File: src/rtl/mem_port_arbiter_if.sv
// ============================================================================
// Module      : mem_port_arbiter_if
// Description : Bundle of requester-side and physical-memory-side signals
//               shared by the two-requester memory port arbiter.
// Revision    : 1.0 - initial release
// ============================================================================
`default_nettype none

interface mem_port_arbiter_if #(
    parameter int ADDR_W = 32,
    parameter int DATA_W = 32
);
    // instruction-side requester
    logic                  i_read;
    logic [ADDR_W-1:0]     i_address;
    logic [DATA_W-1:0]     i_rdata;
    logic                  i_resp;
    // data-side requester
    logic                  d_read;
    logic                  d_write;
    logic [DATA_W/8-1:0]   d_byte_enable;
    logic [ADDR_W-1:0]     d_address;
    logic [DATA_W-1:0]     d_wdata;
    logic [DATA_W-1:0]     d_rdata;
    logic                  d_resp;
    // physical memory port
    logic                  pmem_read;
    logic                  pmem_write;
    logic [DATA_W/8-1:0]   pmem_byte_enable;
    logic [ADDR_W-1:0]     pmem_address;
    logic [DATA_W-1:0]     pmem_wdata;
    logic [DATA_W-1:0]     pmem_rdata;
    logic                  pmem_resp;

    // arbiter view
    modport slave (
        input  i_read, i_address,
        output i_rdata, i_resp,
        input  d_read, d_write, d_byte_enable, d_address, d_wdata,
        output d_rdata, d_resp,
        output pmem_read, pmem_write, pmem_byte_enable, pmem_address, pmem_wdata,
        input  pmem_rdata, pmem_resp
    );

    // requester / memory environment view
    modport master (
        output i_read, i_address,
        input  i_rdata, i_resp,
        output d_read, d_write, d_byte_enable, d_address, d_wdata,
        input  d_rdata, d_resp,
        input  pmem_read, pmem_write, pmem_byte_enable, pmem_address, pmem_wdata,
        output pmem_rdata, pmem_resp
    );
endinterface

`default_nettype wire

File: src/rtl/mem_port_arbiter.sv
// ============================================================================
// Module      : mem_port_arbiter
// Description : Shares one physical memory port between the instruction and
//               data requesters, with a transaction watchdog. Optional macro
//               ARB_ROUND_ROBIN_EN alternates grants under contention.
// Revision    : 1.0 - initial release
// ============================================================================
`default_nettype none

module mem_port_arbiter #(
    parameter int ADDR_W         = 32,
    parameter int DATA_W         = 32,
    parameter int TIMEOUT_CYCLES = 256
) (
    input  wire logic           clk,
    input  wire logic           rst_n,
    mem_port_arbiter_if.slave   bus,
    output logic                timeout_err
);

    localparam int C_BE_W = DATA_W / 8;
    localparam int C_WD_W = (TIMEOUT_CYCLES > 1) ? $clog2(TIMEOUT_CYCLES) : 1;
    localparam logic [C_WD_W-1:0] C_WD_LAST =
        C_WD_W'((TIMEOUT_CYCLES > 0) ? TIMEOUT_CYCLES - 1 : 0);
    localparam logic C_WD_EN = (TIMEOUT_CYCLES > 0);

    localparam logic [1:0] C_IDLE    = 2'd0;
    localparam logic [1:0] C_SERVE_I = 2'd1;
    localparam logic [1:0] C_SERVE_D = 2'd2;

    logic [1:0]        state_q, state_d;
    logic              pmem_read_q, pmem_read_d;
    logic              pmem_write_q, pmem_write_d;
    logic [ADDR_W-1:0] pmem_address_q, pmem_address_d;
    logic [DATA_W-1:0] pmem_wdata_q, pmem_wdata_d;
    logic [C_BE_W-1:0] pmem_be_q, pmem_be_d;
    logic [C_WD_W-1:0] wd_cnt_q, wd_cnt_d;
    logic              timeout_err_q, timeout_err_d;

    logic w_d_req;
    logic w_grant_d;
    logic w_grant_i;
    logic w_serving;
    logic w_timeout_hit;
    logic w_done;

    assign w_d_req = bus.d_read | bus.d_write;

`ifdef ARB_ROUND_ROBIN_EN
    // set when the data side won the most recent grant
    logic last_grant_q, last_grant_d;

    assign w_grant_d = w_d_req & (~bus.i_read | ~last_grant_q);

    always_comb begin
        last_grant_d = last_grant_q;
        if (state_q == C_IDLE) begin
            if (w_grant_d) begin
                last_grant_d = 1'b1;
            end else if (w_grant_i) begin
                last_grant_d = 1'b0;
            end
        end
    end

    always_ff @(posedge clk or negedge rst_n) begin
        if (!rst_n) begin
            last_grant_q <= 1'b0;
        end else begin
            last_grant_q <= last_grant_d;
        end
    end
`else
    assign w_grant_d = w_d_req;
`endif

    assign w_grant_i     = bus.i_read & ~w_grant_d;
    assign w_serving     = (state_q == C_SERVE_I) || (state_q == C_SERVE_D);
    // a real response in the expiry cycle wins over the watchdog
    assign w_timeout_hit = C_WD_EN && w_serving && !bus.pmem_resp &&
                           (wd_cnt_q == C_WD_LAST);
    assign w_done        = w_serving && (bus.pmem_resp || w_timeout_hit);

    // state register
    always_ff @(posedge clk or negedge rst_n) begin
        if (!rst_n) begin
            state_q <= C_IDLE;
        end else begin
            state_q <= state_d;
        end
    end

    // next state and latched request payload
    always_comb begin
        state_d        = state_q;
        pmem_read_d    = pmem_read_q;
        pmem_write_d   = pmem_write_q;
        pmem_address_d = pmem_address_q;
        pmem_wdata_d   = pmem_wdata_q;
        pmem_be_d      = pmem_be_q;
        case (state_q)
            C_IDLE: begin
                if (w_grant_d) begin
                    state_d        = C_SERVE_D;
                    pmem_write_d   = bus.d_write;
                    pmem_read_d    = bus.d_read & ~bus.d_write;
                    pmem_address_d = bus.d_address;
                    pmem_wdata_d   = bus.d_wdata;
                    pmem_be_d      = bus.d_byte_enable;
                end else if (w_grant_i) begin
                    state_d        = C_SERVE_I;
                    pmem_write_d   = 1'b0;
                    pmem_read_d    = 1'b1;
                    pmem_address_d = bus.i_address;
                    pmem_wdata_d   = '0;
                    pmem_be_d      = {C_BE_W{1'b1}};
                end
            end
            C_SERVE_I, C_SERVE_D: begin
                if (w_done) begin
                    state_d      = C_IDLE;
                    pmem_read_d  = 1'b0;
                    pmem_write_d = 1'b0;
                end
            end
            default: begin
                state_d      = C_IDLE;
                pmem_read_d  = 1'b0;
                pmem_write_d = 1'b0;
            end
        endcase
    end

    always_comb begin
        wd_cnt_d      = '0;
        timeout_err_d = timeout_err_q | w_timeout_hit;
        if (w_serving && !w_done) begin
            wd_cnt_d = wd_cnt_q + C_WD_W'(1);
        end
    end

    always_ff @(posedge clk or negedge rst_n) begin
        if (!rst_n) begin
            pmem_read_q    <= 1'b0;
            pmem_write_q   <= 1'b0;
            pmem_address_q <= '0;
            pmem_wdata_q   <= '0;
            pmem_be_q      <= '0;
            wd_cnt_q       <= '0;
            timeout_err_q  <= 1'b0;
        end else begin
            pmem_read_q    <= pmem_read_d;
            pmem_write_q   <= pmem_write_d;
            pmem_address_q <= pmem_address_d;
            pmem_wdata_q   <= pmem_wdata_d;
            pmem_be_q      <= pmem_be_d;
            wd_cnt_q       <= wd_cnt_d;
            timeout_err_q  <= timeout_err_d;
        end
    end

    // outputs: completion is combinational on pmem_resp or watchdog expiry
    always_comb begin
        bus.i_resp  = 1'b0;
        bus.i_rdata = '0;
        bus.d_resp  = 1'b0;
        bus.d_rdata = '0;
        if (w_done && (state_q == C_SERVE_I)) begin
            bus.i_resp  = 1'b1;
            bus.i_rdata = bus.pmem_resp ? bus.pmem_rdata : '0;
        end
        if (w_done && (state_q == C_SERVE_D)) begin
            bus.d_resp  = 1'b1;
            bus.d_rdata = bus.pmem_resp ? bus.pmem_rdata : '0;
        end
        bus.pmem_read        = pmem_read_q;
        bus.pmem_write       = pmem_write_q;
        bus.pmem_address     = pmem_address_q;
        bus.pmem_wdata       = pmem_wdata_q;
        bus.pmem_byte_enable = pmem_be_q;
        timeout_err          = timeout_err_q | w_timeout_hit;
    end

endmodule

`default_nettype wire

File: src/flat_wrapper.sv
// flat-port wrapper written by rule: the top's interface ports become plain ports
module mem_port_arbiter_flat 
#(
    parameter int ADDR_W         = 32,
    parameter int DATA_W         = 32,
    parameter int TIMEOUT_CYCLES = 256
)
  (clk, rst_n, timeout_err, bus_i_read, bus_i_address, bus_i_rdata, bus_i_resp, bus_d_read, bus_d_write, bus_d_byte_enable, bus_d_address, bus_d_wdata, bus_d_rdata, bus_d_resp, bus_pmem_read, bus_pmem_write, bus_pmem_byte_enable, bus_pmem_address, bus_pmem_wdata, bus_pmem_rdata, bus_pmem_resp);
  mem_port_arbiter_if #(.ADDR_W(ADDR_W), .DATA_W(DATA_W)) bus_i ();
  input  wire logic clk;
  input  wire logic rst_n;
  output logic timeout_err;
  input wire logic [$bits(bus_i.i_read)-1:0] bus_i_read;
  input wire logic [$bits(bus_i.i_address)-1:0] bus_i_address;
  output wire logic [$bits(bus_i.i_rdata)-1:0] bus_i_rdata;
  output wire logic [$bits(bus_i.i_resp)-1:0] bus_i_resp;
  input wire logic [$bits(bus_i.d_read)-1:0] bus_d_read;
  input wire logic [$bits(bus_i.d_write)-1:0] bus_d_write;
  input wire logic [$bits(bus_i.d_byte_enable)-1:0] bus_d_byte_enable;
  input wire logic [$bits(bus_i.d_address)-1:0] bus_d_address;
  input wire logic [$bits(bus_i.d_wdata)-1:0] bus_d_wdata;
  output wire logic [$bits(bus_i.d_rdata)-1:0] bus_d_rdata;
  output wire logic [$bits(bus_i.d_resp)-1:0] bus_d_resp;
  output wire logic [$bits(bus_i.pmem_read)-1:0] bus_pmem_read;
  output wire logic [$bits(bus_i.pmem_write)-1:0] bus_pmem_write;
  output wire logic [$bits(bus_i.pmem_byte_enable)-1:0] bus_pmem_byte_enable;
  output wire logic [$bits(bus_i.pmem_address)-1:0] bus_pmem_address;
  output wire logic [$bits(bus_i.pmem_wdata)-1:0] bus_pmem_wdata;
  input wire logic [$bits(bus_i.pmem_rdata)-1:0] bus_pmem_rdata;
  input wire logic [$bits(bus_i.pmem_resp)-1:0] bus_pmem_resp;
  assign bus_i.i_read = bus_i_read;
  assign bus_i.i_address = bus_i_address;
  assign bus_i_rdata = bus_i.i_rdata;
  assign bus_i_resp = bus_i.i_resp;
  assign bus_i.d_read = bus_d_read;
  assign bus_i.d_write = bus_d_write;
  assign bus_i.d_byte_enable = bus_d_byte_enable;
  assign bus_i.d_address = bus_d_address;
  assign bus_i.d_wdata = bus_d_wdata;
  assign bus_d_rdata = bus_i.d_rdata;
  assign bus_d_resp = bus_i.d_resp;
  assign bus_pmem_read = bus_i.pmem_read;
  assign bus_pmem_write = bus_i.pmem_write;
  assign bus_pmem_byte_enable = bus_i.pmem_byte_enable;
  assign bus_pmem_address = bus_i.pmem_address;
  assign bus_pmem_wdata = bus_i.pmem_wdata;
  assign bus_i.pmem_rdata = bus_pmem_rdata;
  assign bus_i.pmem_resp = bus_pmem_resp;
  mem_port_arbiter #(.ADDR_W(ADDR_W), .DATA_W(DATA_W), .TIMEOUT_CYCLES(TIMEOUT_CYCLES)) u_core (.clk(clk), .rst_n(rst_n), .bus(bus_i), .timeout_err(timeout_err));
endmodule
File: config.mk
export PLATFORM = ihp-sg13g2
export DESIGN_NAME = mem_port_arbiter_flat
export DESIGN_NICKNAME = d
export VERILOG_FILES = /design/src/rtl/mem_port_arbiter_if.sv /design/src/rtl/mem_port_arbiter.sv /design/src/flat_wrapper.sv
export SDC_FILE = /design/constraint.sdc
export NUM_CORES = 1
export LEC_CHECK = 0
export BUFFER_PORTS_ARGS = -buffer_cell sg13g2_buf_2
export CORE_UTILIZATION = 49
export DETAILED_ROUTE_END_ITERATION = 8
export PLACE_DENSITY_LB_ADDON = 0.3
export SLEW_MARGIN = 20
export SYNTH_ARGS = -nofsm -noshare
export SYNTH_HDL_FRONTEND = slang
export SYNTH_SLANG_ARGS = --single-unit
File: constraint.sdc
create_clock -name clk -period 1.9 [get_ports clk]
set_clock_uncertainty 0.05 [all_clocks]
set_input_delay 0.38 -clock clk [delete_from_list [all_inputs] [get_ports clk]]
set_output_delay 0.38 -clock clk [all_outputs]
set_load 0.02 [all_outputs]
[Yosys cells after proc, flatten, opt, wreduce, memory -nomap -nowiden]
Index checks and enable logic that the tools add are counted.
Word-level totals
  memories: 0
  register bits after elaboration: 81
  output and inout bits: 137
  latch bits: 0
  bits in writable memories: 0
  memory bits (read-only): 0
Cells by class
  mux-type cells: 23
  $mul: 0
  divide/modulo/power cells: 0
  shift-type cells: 0
  eq/ne operators: 5
  bitwise gates (word level): 6
  reduce and logical (&&, ||, !) cells: 15
  $lt $le $gt $ge: 0
  $add $sub $neg: 1
Operators with widths (number)
  $mux W32: 7
  $add A8 B1 Y8 const B: 1
  $eq A8 B8 Y1 const B: 1
  $mux W4: 2
  $mux W8: 1
  $mux W1: 7
  $logic_and A1 B1 Y1: 6
  $mux W2: 3
  $pmux W1 S2: 2
  $pmux W2 S2: 1
  $reduce_and A2 Y1: 2
  $ne A3 B1 Y1 const B: 1
  $and A1 B1 Y1: 2
  $eq A2 B1 Y1 const B: 1
  $eq A2 B2 Y1 const B: 1
  $logic_not A1 Y1: 2
  $logic_not A2 Y1: 1
  $logic_or A1 B1 Y1: 2
  $ne A2 B1 Y1 const B: 1
  $not A1 Y1: 2
  $or A1 B1 Y1: 2
  $reduce_bool A2 Y1: 1
  $reduce_or A2 Y1: 1

[Logic depth before layout (Yosys ltp)]
Gate-level depths: netlist of run 1.
  word-level depth: 9
  mapped depth: 7
  gate-level depth less buffers: 4

[Least setup slack after synthesis of run 1]
Ideal clock, no wire load.
  kind: input to output
  from: in bus_pmem_resp
  to: out bus_d_rdata[10]
  required time: 1.470 ns
  data arrival time: 0.902 ns
  buffers on the path: 2
  stages on the path: 4
  path slack: 0.568 ns
  cell sequence: buf_1 buf_1 nand2_1 nor2_1
Between the ends
  cells in the longest elaborated chain, start to end: 7
  elaborated cells between the ends (all ways): 8
RTL lines
  start, declared: RTL line flat_wrapper.sv:30  | input wire logic [$bits(bus_i.pmem_resp)-1:0] bus_pmem_resp;
  $logic_not A1 Y1: RTL line mem_port_arbiter.sv:80  | assign w_timeout_hit = C_WD_EN && w_serving && !bus.pmem_resp &&
  $logic_and A1 B1 Y1 (2 in a row): RTL line mem_port_arbiter.sv:80
  $logic_or A1 B1 Y1: RTL line mem_port_arbiter.sv:82  | assign w_done = w_serving && (bus.pmem_resp || w_timeout_hit);
  $logic_and A1 B1 Y1: RTL line mem_port_arbiter.sv:82
  $logic_and A1 B1 Y1: RTL line mem_port_arbiter.sv:172  | if (w_done && (state_q == C_SERVE_D)) begin
  $mux W32 (*): RTL line mem_port_arbiter.sv:172
  end, declared: RTL line flat_wrapper.sv:22  | output wire logic [$bits(bus_i.d_rdata)-1:0] bus_d_rdata;
Mark *: on every way between the ends. The rest lies on a longest branch, timed or not.

[Worst setup path after layout of run 1]
  from: reg u_core.state_q[1]
  to: out bus_i_rdata[2]
Between the ends
  cells in the longest elaborated chain, start to end: 8
  elaborated cells between the ends (all ways): 9
RTL lines
  start, declared: RTL line mem_port_arbiter.sv:31  | logic [1:0] state_q, state_d;
  start signal, assigned: RTL line mem_port_arbiter.sv:89  | state_q <= state_d;
  $eq A2 B1 Y1 / $eq A2 B2 Y1 (equally long branches): RTL line mem_port_arbiter.sv:78, mem_port_arbiter.sv:168
  $logic_or A1 B1 Y1: RTL line mem_port_arbiter.sv:78  | assign w_serving = (state_q == C_SERVE_I) || (state_q == C_SERVE_D);
  $logic_and A1 B1 Y1 (2 in a row): RTL line mem_port_arbiter.sv:80
  $logic_or A1 B1 Y1: RTL line mem_port_arbiter.sv:82
  $logic_and A1 B1 Y1: RTL line mem_port_arbiter.sv:82
  $logic_and A1 B1 Y1 (*): RTL line mem_port_arbiter.sv:168  | if (w_done && (state_q == C_SERVE_I)) begin
  $mux W32 (*): RTL line mem_port_arbiter.sv:168
  end, declared: RTL line flat_wrapper.sv:15  | output wire logic [$bits(bus_i.i_rdata)-1:0] bus_i_rdata;
Marked as above.

==> results of run 1 <==
## cells by family after synthesis
logic type             Yosys count
AO/OA/AOI/OAI                   46
XOR/XNOR                         7
buffers and inverters           73
flip-flops                      81
multiplexers                    64
AND/OR/NAND/NOR                128
## synth_stat cells (4+ instances only)
cell type | instances | share of area
buf_8 | 7 | 0.022
mux2_1 | 64 | 0.16
buf_4 | 9 | 0.018
a22oi_1 | 36 | 0.053
nand2_1 | 36 | 0.035
buf_1 | 10 | 0.0098
a21o_1 | 4 | 0.0069
xor2_1 | 4 | 0.0079
dfrbpq_1 | 81 | 0.54
nand2b_1 | 5 | 0.0061
nor2_1 | 76 | 0.075
inv_1 | 43 | 0.032
## layer usage
layer	share of wire	track usage
Metal4	0.018	0
Metal2	0.58	0.277
Metal3	0.40	0.147
Metal5	0	0
## layout by cell type (no fill, tap or decap), drive strengths merged
| cell | netlist | routed |
|---|---|---|
| inv | 43 | 58 |
| and3 | 1 | 1 |
| nand2 | 36 | 36 |
| mux2 | 64 | 64 |
| a221oi | 1 | 1 |
| nand2b | 5 | 5 |
| a22oi | 36 | 36 |
| or2 | 1 | 1 |
| a21oi | 2 | 2 |
| a21o | 4 | 4 |
| and2 | 2 | 2 |
| buf | 30 | 343 |
| xnor2 | 3 | 3 |
| o21ai | 3 | 3 |
| nand4 | 1 | 1 |
| and4 | 2 | 2 |
| nand3 | 2 | 2 |
| dfrbpq | 81 | 81 |
| xor2 | 4 | 4 |
| nor3 | 1 | 1 |
| nor2 | 77 | 77 |
## worst paths after layout
| kind | to | slack, ns | start |
|---|---|---|---|
| min | u_core.bus.pmem_byte_enable[2] | 0.17 | bus_d_byte_enable[2] |
| max reg2reg | u_core.bus.pmem_wdata[15] | 0.62 | u_core.state_q[1] |
| max | bus_i_rdata[2] | 0.12 | u_core.state_q[1] |
| max in group asynchronous | u_core.bus.pmem_address[13] | 1.10 | rst_n |
| min in group asynchronous | u_core.bus.pmem_wdata[11] | 0.23 | rst_n |
| min reg2reg | u_core.timeout_err_q | 0.24 | u_core.timeout_err_q |
## per-stage QoR
step / instance area (µm²) / power [mW] / hold slack (ns) / instances / util
2_1_floorplan: 7380 / 5.09 / 0.229 / 399 / -
3_5_place_dp: 9830 / 5.99 / 0.231 / 695 / 0.664
4_1_cts: 10300 / 7.11 / 0.156 / 727 / 0.696
6_report: 10300 / 7.07 / 0.169 / 727 / 0.696
5_1_grt: 10300 / 7.40 / 0.142 / 727 / 0.696
3_3_place_gp: 9830 / 5.92 / 0.230 / 695 / 0.664
## state kept, by name (all words and copies together), names as in the netlist
register                     flops
u_core.bus.pmem_address         32
u_core.bus.pmem_wdata           32
u_core.wd_cnt_q                  8
u_core.bus.pmem_byte_enable      4
u_core.state_q                   2
u_core.bus.pmem_read             1
u_core.bus.pmem_write            1
u_core.timeout_err_q             1
## tightest hold or removal path, delay by kind of cell
family	cells	cell delay [ns]
compound gates	1	0.04
buf+inv	2	0.09
## where the power goes
part	internal (mW)	total, mW	switching [mW]
Sequential	3.31	3.56	0.251
Clock	0.658	1.12	0.461
Combinational	1.05	2.40	1.34
Total	5.02	7.07	2.05
## area by class of cell
type,instances,area (µm²),area share
Clock inverter,15,81.6,0.00792
Sequential cell,81,3970,0.385
Inverter,43,234,0.0227
Clock buffer,17,392,0.0380
Multi-Input combinational cell,245,2740,0.266
Timing Repair Buffer,326,2890,0.280
==> flow_summary.json, run 1 <==
{
  "status": "finished, violations left",
  "violations": "fanout limit",
  "dp.final_hpwl_mm": 16.9,
  "grt_overflow_total": 0,
  "cts_buffers": 17,
  "finalHoldViolCount": 0,
  "routed_wl_mm": 19.8,
  "max_cap_viol_count": 0,
  "rows": 32,
  "clock_latency_ns": 0.33,
  "yosysUniqueCellTypes": 26,
  "p_per_area_mw_per_mm2": 686,
  "fill_cells": 704,
  "port-buffer-count": 274,
  "critical_path_arrival_ns": 1.35,
  "cp-end-kind": "output pin",
  "detail_route.first_pass.iterations": 4,
  "cts.sinks": 81,
  "wl_metal2_mm": 11.6,
  "synth_xor_area_frac": 0.0138,
  "place.gp.congestion": 0.563,
  "htreeDepth": 4,
  "synth_comb_area_leader": "multiplexers",
  "leakagePower_nw": 359,
  "wl_metal3_mm": 7.90,
  "cp_cell_sequence": "nand2b_1 > buf_1 > buf_1 > buf_1 > nor2_1 > buf_2",
  "drv_fanout": 1,
  "fin_ws_ns": 0.121,
  "drtAntennaViolNets": 0,
  "grt_usage": 0.102,
  "ys_ff_latch": 81,
  "clockBufferDepth": 2,
  "drc": 0,
  "r2r_cells": 6,
  "n_antenna_cell": 0,
  "ir_worst_vdd_v": 0.00794,
  "min_period_ns": 1.78,
  "vias": 3866,
  "cts_tree": "built",
  "grt_max_degree": 17,
  "avgViaCountPerCell": 5.32,
  "root_buffer": "buf_4",
  "yosys.area_share.simple": 0.132,
  "drive_above_1_share": 0.411,
  "dr_wl_metal4_um": 351,
  "path_delay_family": "buffers and inverters",
  "cts_resized": 0,
  "slowest_delay_ns": 0.21,
  "cp.depth": 6,
  "crit_required_ns": 1.47,
  "rsz0062_at_grt": "no",
  "ioPinCount": 275,
  "nWellTaps": 0,
  "die_w_um": 158,
  "seq_area_frac_synth": 0.537,
  "synth.net_count": 537,
  "hold_path_class": "in2reg",
  "cts_setup_buffers": 0,
  "relSlewSlack": 0.864,
  "cts.hold.buffers_added": 0,
  "initial_core_util": 0.499,
  "grt_pass1_wl_mm": 28.5,
  "syn2layout_area_growth_pct": 39.6,
  "grt_pass1_vias": 4006,
  "crit_type": "reg2out",
  "worstPathMaxFanout": 8,
  "cp_slowest_cell": "dfrbpq_1",
  "finalCritPeriodShare": 0.936,
  "synthMuxAreaShare": 0.157,
  "worstMarginPinSlew_ns": 0.340,
  "startpoint_type": "flip-flop",
  "wire_per_inst_um": 27.3,
  "path_common_cell": "buf_1",
  "avgSynthCellArea_um2": 18.5,
  "clk_pin_slew_worst_paths_ns": 0.04,
  "syn_inst": 399,
  "setup_viol": 0,
  "synth_compound_area_frac": 0.0679,
  "hold_path_depth": 3,
  "yosys_warnings": 1,
  "core_area_mm2": 0.0148,
  "synthesis.area_mm2": 0.00738,
  "initialDrtViolationCount": 156,
  "ys.flop_type": "dfrbpq_1",
  "final_nets": 852,
  "place_ws_ns": 0.315,
  "clock.fmax_mhz": 562,
  "die_h_um": 158,
  "worst-path-buf-inv": 4,
  "drv_slew": 0,
  "setup_tns_ns": 0,
  "design.die.area_mm2": 0.0249,
  "antenna_found_initial": 0
}
No activity file was read; power rests on OpenSTA's default activity.
==> inputs of run 2 (changes only) <==
Settings changed: CORE_UTILIZATION 49 to 45.
==> run 2 against run 1 <==
Compared with the run above: the flow still finishes with violations (fanout limit); worst setup slack gained 0.076 ns; first-iteration DRC count up 27%; register-to-register slack worse by 0.04 ns; non-clock buffer count did not move; largest power group unchanged; hold slack better by 0.00054 ns; sequential share of layout area fell by 0.20 points; die area is 6.9% higher; combinational power increased by 2%.
==> flow_summary.json, run 2 (same netlist as run 1, synthesis figures left out) <==
{
  "status": "finished, violations left",
  "violations": "fanout limit",
  "worstPathMaxFanout": 8,
  "grt_overflow_total": 0,
  "highest_layer": "Metal4",
  "drtAntennaViolNets": 0,
  "setup_viol": 0,
  "seq_power_share": 0.499,
  "finalCritPeriodShare": 0.896,
  "power.net_switching_mw": 2.07,
  "slowest_delay_ns": 0.20,
  "setup_tns_ns": 0,
  "crit_type": "reg2out",
  "routed_wl_mm": 20.7,
  "htreeDepth": 4,
  "hold_path_class": "in2reg",
  "cts.sinks": 81,
  "cts_tree": "built",
  "rows": 33,
  "hold_path_depth": 3,
  "cp-end-kind": "output pin",
  "nWellTaps": 0,
  "multiInputGateArea_mm2": 0.00274,
  "fill_cells": 806,
  "layout_common_cells": "buf_2, dfrbpq_1, nor2_1, mux2_1, inv_1",
  "rsz0062_at_grt": "no",
  "cts_buffers": 17,
  "ioPinCount": 275,
  "p_per_area_mw_per_mm2": 689,
  "clockBufferDepth": 2,
  "worst-path-buf-inv": 3,
  "cp.depth": 5,
  "final_common_cell": "buf_2",
  "stdcell_count": 727,
  "n_antenna_cell": 0,
  "vias": 3856,
  "grt_pass1_wl_mm": 29.8,
  "drc": 0,
  "cts.hold.buffers_added": 0,
  "clock.fmax_mhz": 587,
  "leakagePower_nw": 423,
  "drv_fanout": 1,
  "antenna_found_initial": 0,
  "design.die.area_mm2": 0.0266,
  "internal-power_mw": 5.07,
  "die_w_um": 163,
  "dp.final_hpwl_mm": 17.4,
  "wl_metal3_mm": 7.86,
  "port-buffer-count": 274,
  "initialDrtViolationCount": 198,
  "drv_slew": 0,
  "syn2layout_area_growth_pct": 40.3,
  "dp_cells": 695,
  "p_comb_frac": 0.343,
  "place.gp.congestion": 0.606,
  "initial_core_util": 0.464,
  "r2r_slack_ns": 0.58,
  "wl_metal2_mm": 12.2,
  "grt_usage": 0.103,
  "cts_resized": 0,
  "ir_worst_vdd_v": 0.0166,
  "seqCellArea_mm2": 0.00397,
  "p_sw_frac": 0.290,
  "min_period_ns": 1.70,
  "final_cell_area_mm2": 0.0104,
  "core_area_mm2": 0.0159,
  "wire_per_inst_um": 28.5,
  "max_cap_viol_count": 0,
  "worstMarginPinSlew_ns": 0.307,
  "r2r_cells": 7,
  "finish.utilization": 0.650,
  "path_common_cell": "buf_1",
  "drive_above_1_share": 0.414,
  "grt_pass1_vias": 3989,
  "cp_slowest_cell": "dfrbpq_1",
  "clock_latency_ns": 0.33,
  "die_h_um": 163,
  "finalHoldViolCount": 0,
  "critical_path_arrival_ns": 1.27,
  "crit_required_ns": 1.47,
  "dr_wl_metal4_um": 617,
  "relSlewSlack": 0.878,
  "detail_route.first_pass.iterations": 4,
  "cts_setup_buffers": 0,
  "clk_pin_slew_worst_paths_ns": 0.03,
  "avgViaCountPerCell": 5.30,
  "grt_max_degree": 17,
  "path_delay_family": "buffers and inverters",
  "dpl-instance-area_mm2": 0.00989,
  "root_buffer": "buf_4",
  "startpoint_type": "flip-flop",
  "p_clk_frac": 0.158,
  "p_total_mw": 7.14,
  "cp_cell_sequence": "nand2b_1 > buf_1 > buf_1 > nor2_1 > buf_2",
  "final_nets": 852
}
-- run 2: changes by cell type in the layout (fill, tap and decap cells not counted) --
cell   change
buf_1      -2
buf_2      -2
buf_4      +1
buf_8      +3
-- run 2: metal layers --
layer | vias up | GRT usage
Metal1 | 2015 | -
Metal5 | - | 0
Metal3 | 80 | 0.142
Metal2 | 1761 | 0.285
Metal4 | 0 | 0
-- run 2: final timing paths --
path / startpoint / to
setup / recovery: u_core.state_q[0] / bus_d_rdata[13]
hold / removal: bus_d_byte_enable[0] / u_core.bus.pmem_byte_enable[0]
setup reg to reg: u_core.state_q[1] / u_core.bus.pmem_wdata[6]
hold reg to reg: u_core.timeout_err_q / u_core.timeout_err_q
max in group asynchronous: rst_n / u_core.state_q[0]
min in group asynchronous: rst_n / u_core.bus.pmem_wdata[10]
-- run 2: layout make-up --
type,count,share of cell area
Sequential cell,81,0.383
Multi-Input combinational cell,245,0.265
Clock inverter,15,0.00788
Clock buffer,17,0.0378
Inverter,43,0.0226
Timing Repair Buffer,326,0.284
-- run 2: tightest hold or removal path, stage by stage --
cell and delay [ns]:
buf_2 0.06, inv_1 0.03, a22oi_1 0.04
-- run 2: power by group through the flow --
stage               sequential (mW)  combinational [mW]  clock (mW)
detailed placement             3.58                2.48           0
global placement               3.58                2.41           0
floorplan                      3.94                1.15           0
global route                   3.63                2.63        1.22
finish                         3.56                2.45        1.13
CTS                            3.57                2.47        1.15
-- run 2: through the flow --
step	hold WS (ns)	worst slack (ns)
2_1_floorplan	0.229	0.568
3_3_place_gp	0.226	0.348
3_5_place_dp	0.229	0.343
4_1_cts	0.157	0.180
5_1_grt	0.147	0.0765
6_report	0.169	0.197
==> inputs of run 3 (changes only) <==
Settings changed: RECOVER_POWER set to 100.
==> run 3 against run 2 <==
Compared with the run above: sequential power barely moved; die area is the same; combinational power shrank 10%; critical path depth is the same; critical path type unchanged; the flow still finishes with violations (fanout limit); clock-buffer cell count unchanged; sequential cell count unchanged; register-to-register slack got worse by 0.32 ns; first-iteration DRC count fell by 36%; power is 3.6% lower; via count rose by 0.65%; fmax shrank 1.4%.
==> flow_summary.json, run 3 (same netlist as run 1, synthesis figures left out) <==
{
  "setup_tns_ns": 0,
  "wl_metal2_mm": 12.4,
  "vias": 3881,
  "drtAntennaViolNets": 0,
  "crit_required_ns": 1.47,
  "path_delay_family": "buffers and inverters",
  "timing.rr.start": "u_core.state_q[1]",
  "finalCritPeriodShare": 0.909,
  "cts_setup_buffers": 0,
  "wl_metal3_mm": 7.93,
  "ir_worst_vdd_v": 0.00913,
  "syn2layout_area_growth_pct": 35.9,
  "cts.hold.buffers_added": 0,
  "rsz0062_at_grt": "no",
  "die_h_um": 163,
  "status": "finished, violations left",
  "clockBufferDepth": 2,
  "drv_fanout": 1,
  "die_w_um": 163,
  "min_period_ns": 1.73,
  "dr_wl_metal4_um": 359,
  "final_common_cell": "buf_1",
  "grt_pass1_vias": 3989,
  "wire_per_inst_um": 28.4,
  "hold_path_class": "in2reg",
  "drv_slew": 0,
  "cp.depth": 5,
  "cts.sinks": 81,
  "avgViaCountPerCell": 5.34,
  "r2r_end": "u_core.bus.pmem_wdata[6]",
  "grt_overflow_total": 0,
  "final_nets": 852,
  "slowest_delay_ns": 0.20,
  "r2r_cells": 7,
  "multiInputGateArea_mm2": 0.00274,
  "fill_cells": 904,
  "clock_latency_ns": 0.33,
  "rows": 33,
  "min_to": "u_core.bus.pmem_byte_enable[0]",
  "grt_usage": 0.103,
  "violations": "fanout limit",
  "root_buffer": "buf_4",
  "critical_path_arrival_ns": 1.30,
  "worst-path-buf-inv": 3,
  "layout_common_cells": "buf_1, buf_2, dfrbpq_1, nor2_1, mux2_1",
  "drc": 0,
  "design.die.area_mm2": 0.0266,
  "worstPathMaxFanout": 8,
  "cts_buffers": 17,
  "routed_wl_mm": 20.7,
  "fin_ws_ns": 0.173,
  "startpoint_type": "flip-flop",
  "grt_pass1_wl_mm": 29.8,
  "core_area_mm2": 0.0159,
  "relSlewSlack": 0.885,
  "setup_viol": 0,
  "min_from": "bus_d_byte_enable[0]",
  "hold_path_depth": 3,
  "cp_cell_sequence": "nand2b_1 > buf_1 > buf_1 > nor2_1 > buf_1",
  "clock.fmax_mhz": 579,
  "grt_max_degree": 17,
  "dp.final_hpwl_mm": 17.4,
  "nWellTaps": 0,
  "clk_pin_slew_worst_paths_ns": 0.03,
  "initialDrtViolationCount": 127,
  "n_antenna_cell": 0,
  "cp_slowest_cell": "nand2b_1",
  "crit_type": "reg2out",
  "finalHoldViolCount": 0,
  "leakagePower_nw": 419,
  "max_cap_viol_count": 0,
  "cp-end-kind": "output pin",
  "cts_resized": 0,
  "seqCellArea_mm2": 0.00397,
  "place.gp.congestion": 0.606,
  "detail_route.first_pass.iterations": 4,
  "path_common_cell": "buf_1",
  "r2r_slack_ns": 0.26,
  "whs_ns": 0.171,
  "ioPinCount": 275,
  "p_per_area_mw_per_mm2": 686,
  "worstMarginPinSlew_ns": 0.289,
  "drive_above_1_share": 0.213,
  "port-buffer-count": 274,
  "place_ws_ns": 0.343,
  "cts_tree": "built",
  "initial_core_util": 0.464,
  "htreeDepth": 4,
  "antenna_found_initial": 0
}
-- run 3: worst max-delay path by stage --
stage | start | endpoint | slack [ns]
5_1_grt | u_core.state_q[0] | u_core.bus.pmem_wdata[8] | 0.07
3_5_place_dp | bus_d_write | u_core.bus.pmem_address[27] | 0.34
4_1_cts | u_core.state_q[1] | bus_i_rdata[6] | 0.18
3_3_place_gp | bus_d_write | u_core.bus.pmem_address[27] | 0.35
6_report | u_core.state_q[0] | bus_d_rdata[13] | 0.17
2_1_floorplan | bus_pmem_resp | bus_d_rdata[10] | 0.57
-- run 3: layer usage --
layer,vias up,GRT usage,part of all wire
Metal1,2014,-,-
Metal2,1802,0.285,0.60
Metal3,65,0.142,0.38
Metal4,0,0,0.017
Metal5,-,0,0
-- run 3: through the flow --
step	cells	utilization	area, µm²	power (mW)
final	727	0.630	10000	6.89
after CTS	727	0.650	10400	7.19
after global placement	695	0.621	9890	5.99
after global routing	727	0.630	10000	7.22
after floorplan	399	-	7380	5.09
after detailed placement	695	0.621	9890	6.06
-- run 3: power breakdown --
part           total, mW  switching, mW  internal, mW
Clock               1.13          0.471         0.658
Combinational       2.20           1.34         0.865
Sequential          3.55          0.246          3.31
-- run 3: worst register-to-register path, delay by kind of cell (launching register included) --
family | cells | stage delay (ns)
buf+inv | 4 | 0.64
simple gates | 2 | 0.55
flops | 1 | 0.20
compound gates | 1 | 0.10
-- run 3: cell type report --
class / instances / share of cell area
Multi-Input combinational cell: 245 / 0.273
Inverter: 43 / 0.0233
Sequential cell: 81 / 0.395
Clock inverter: 15 / 0.00814
Clock buffer: 17 / 0.0391
Timing Repair Buffer: 326 / 0.261
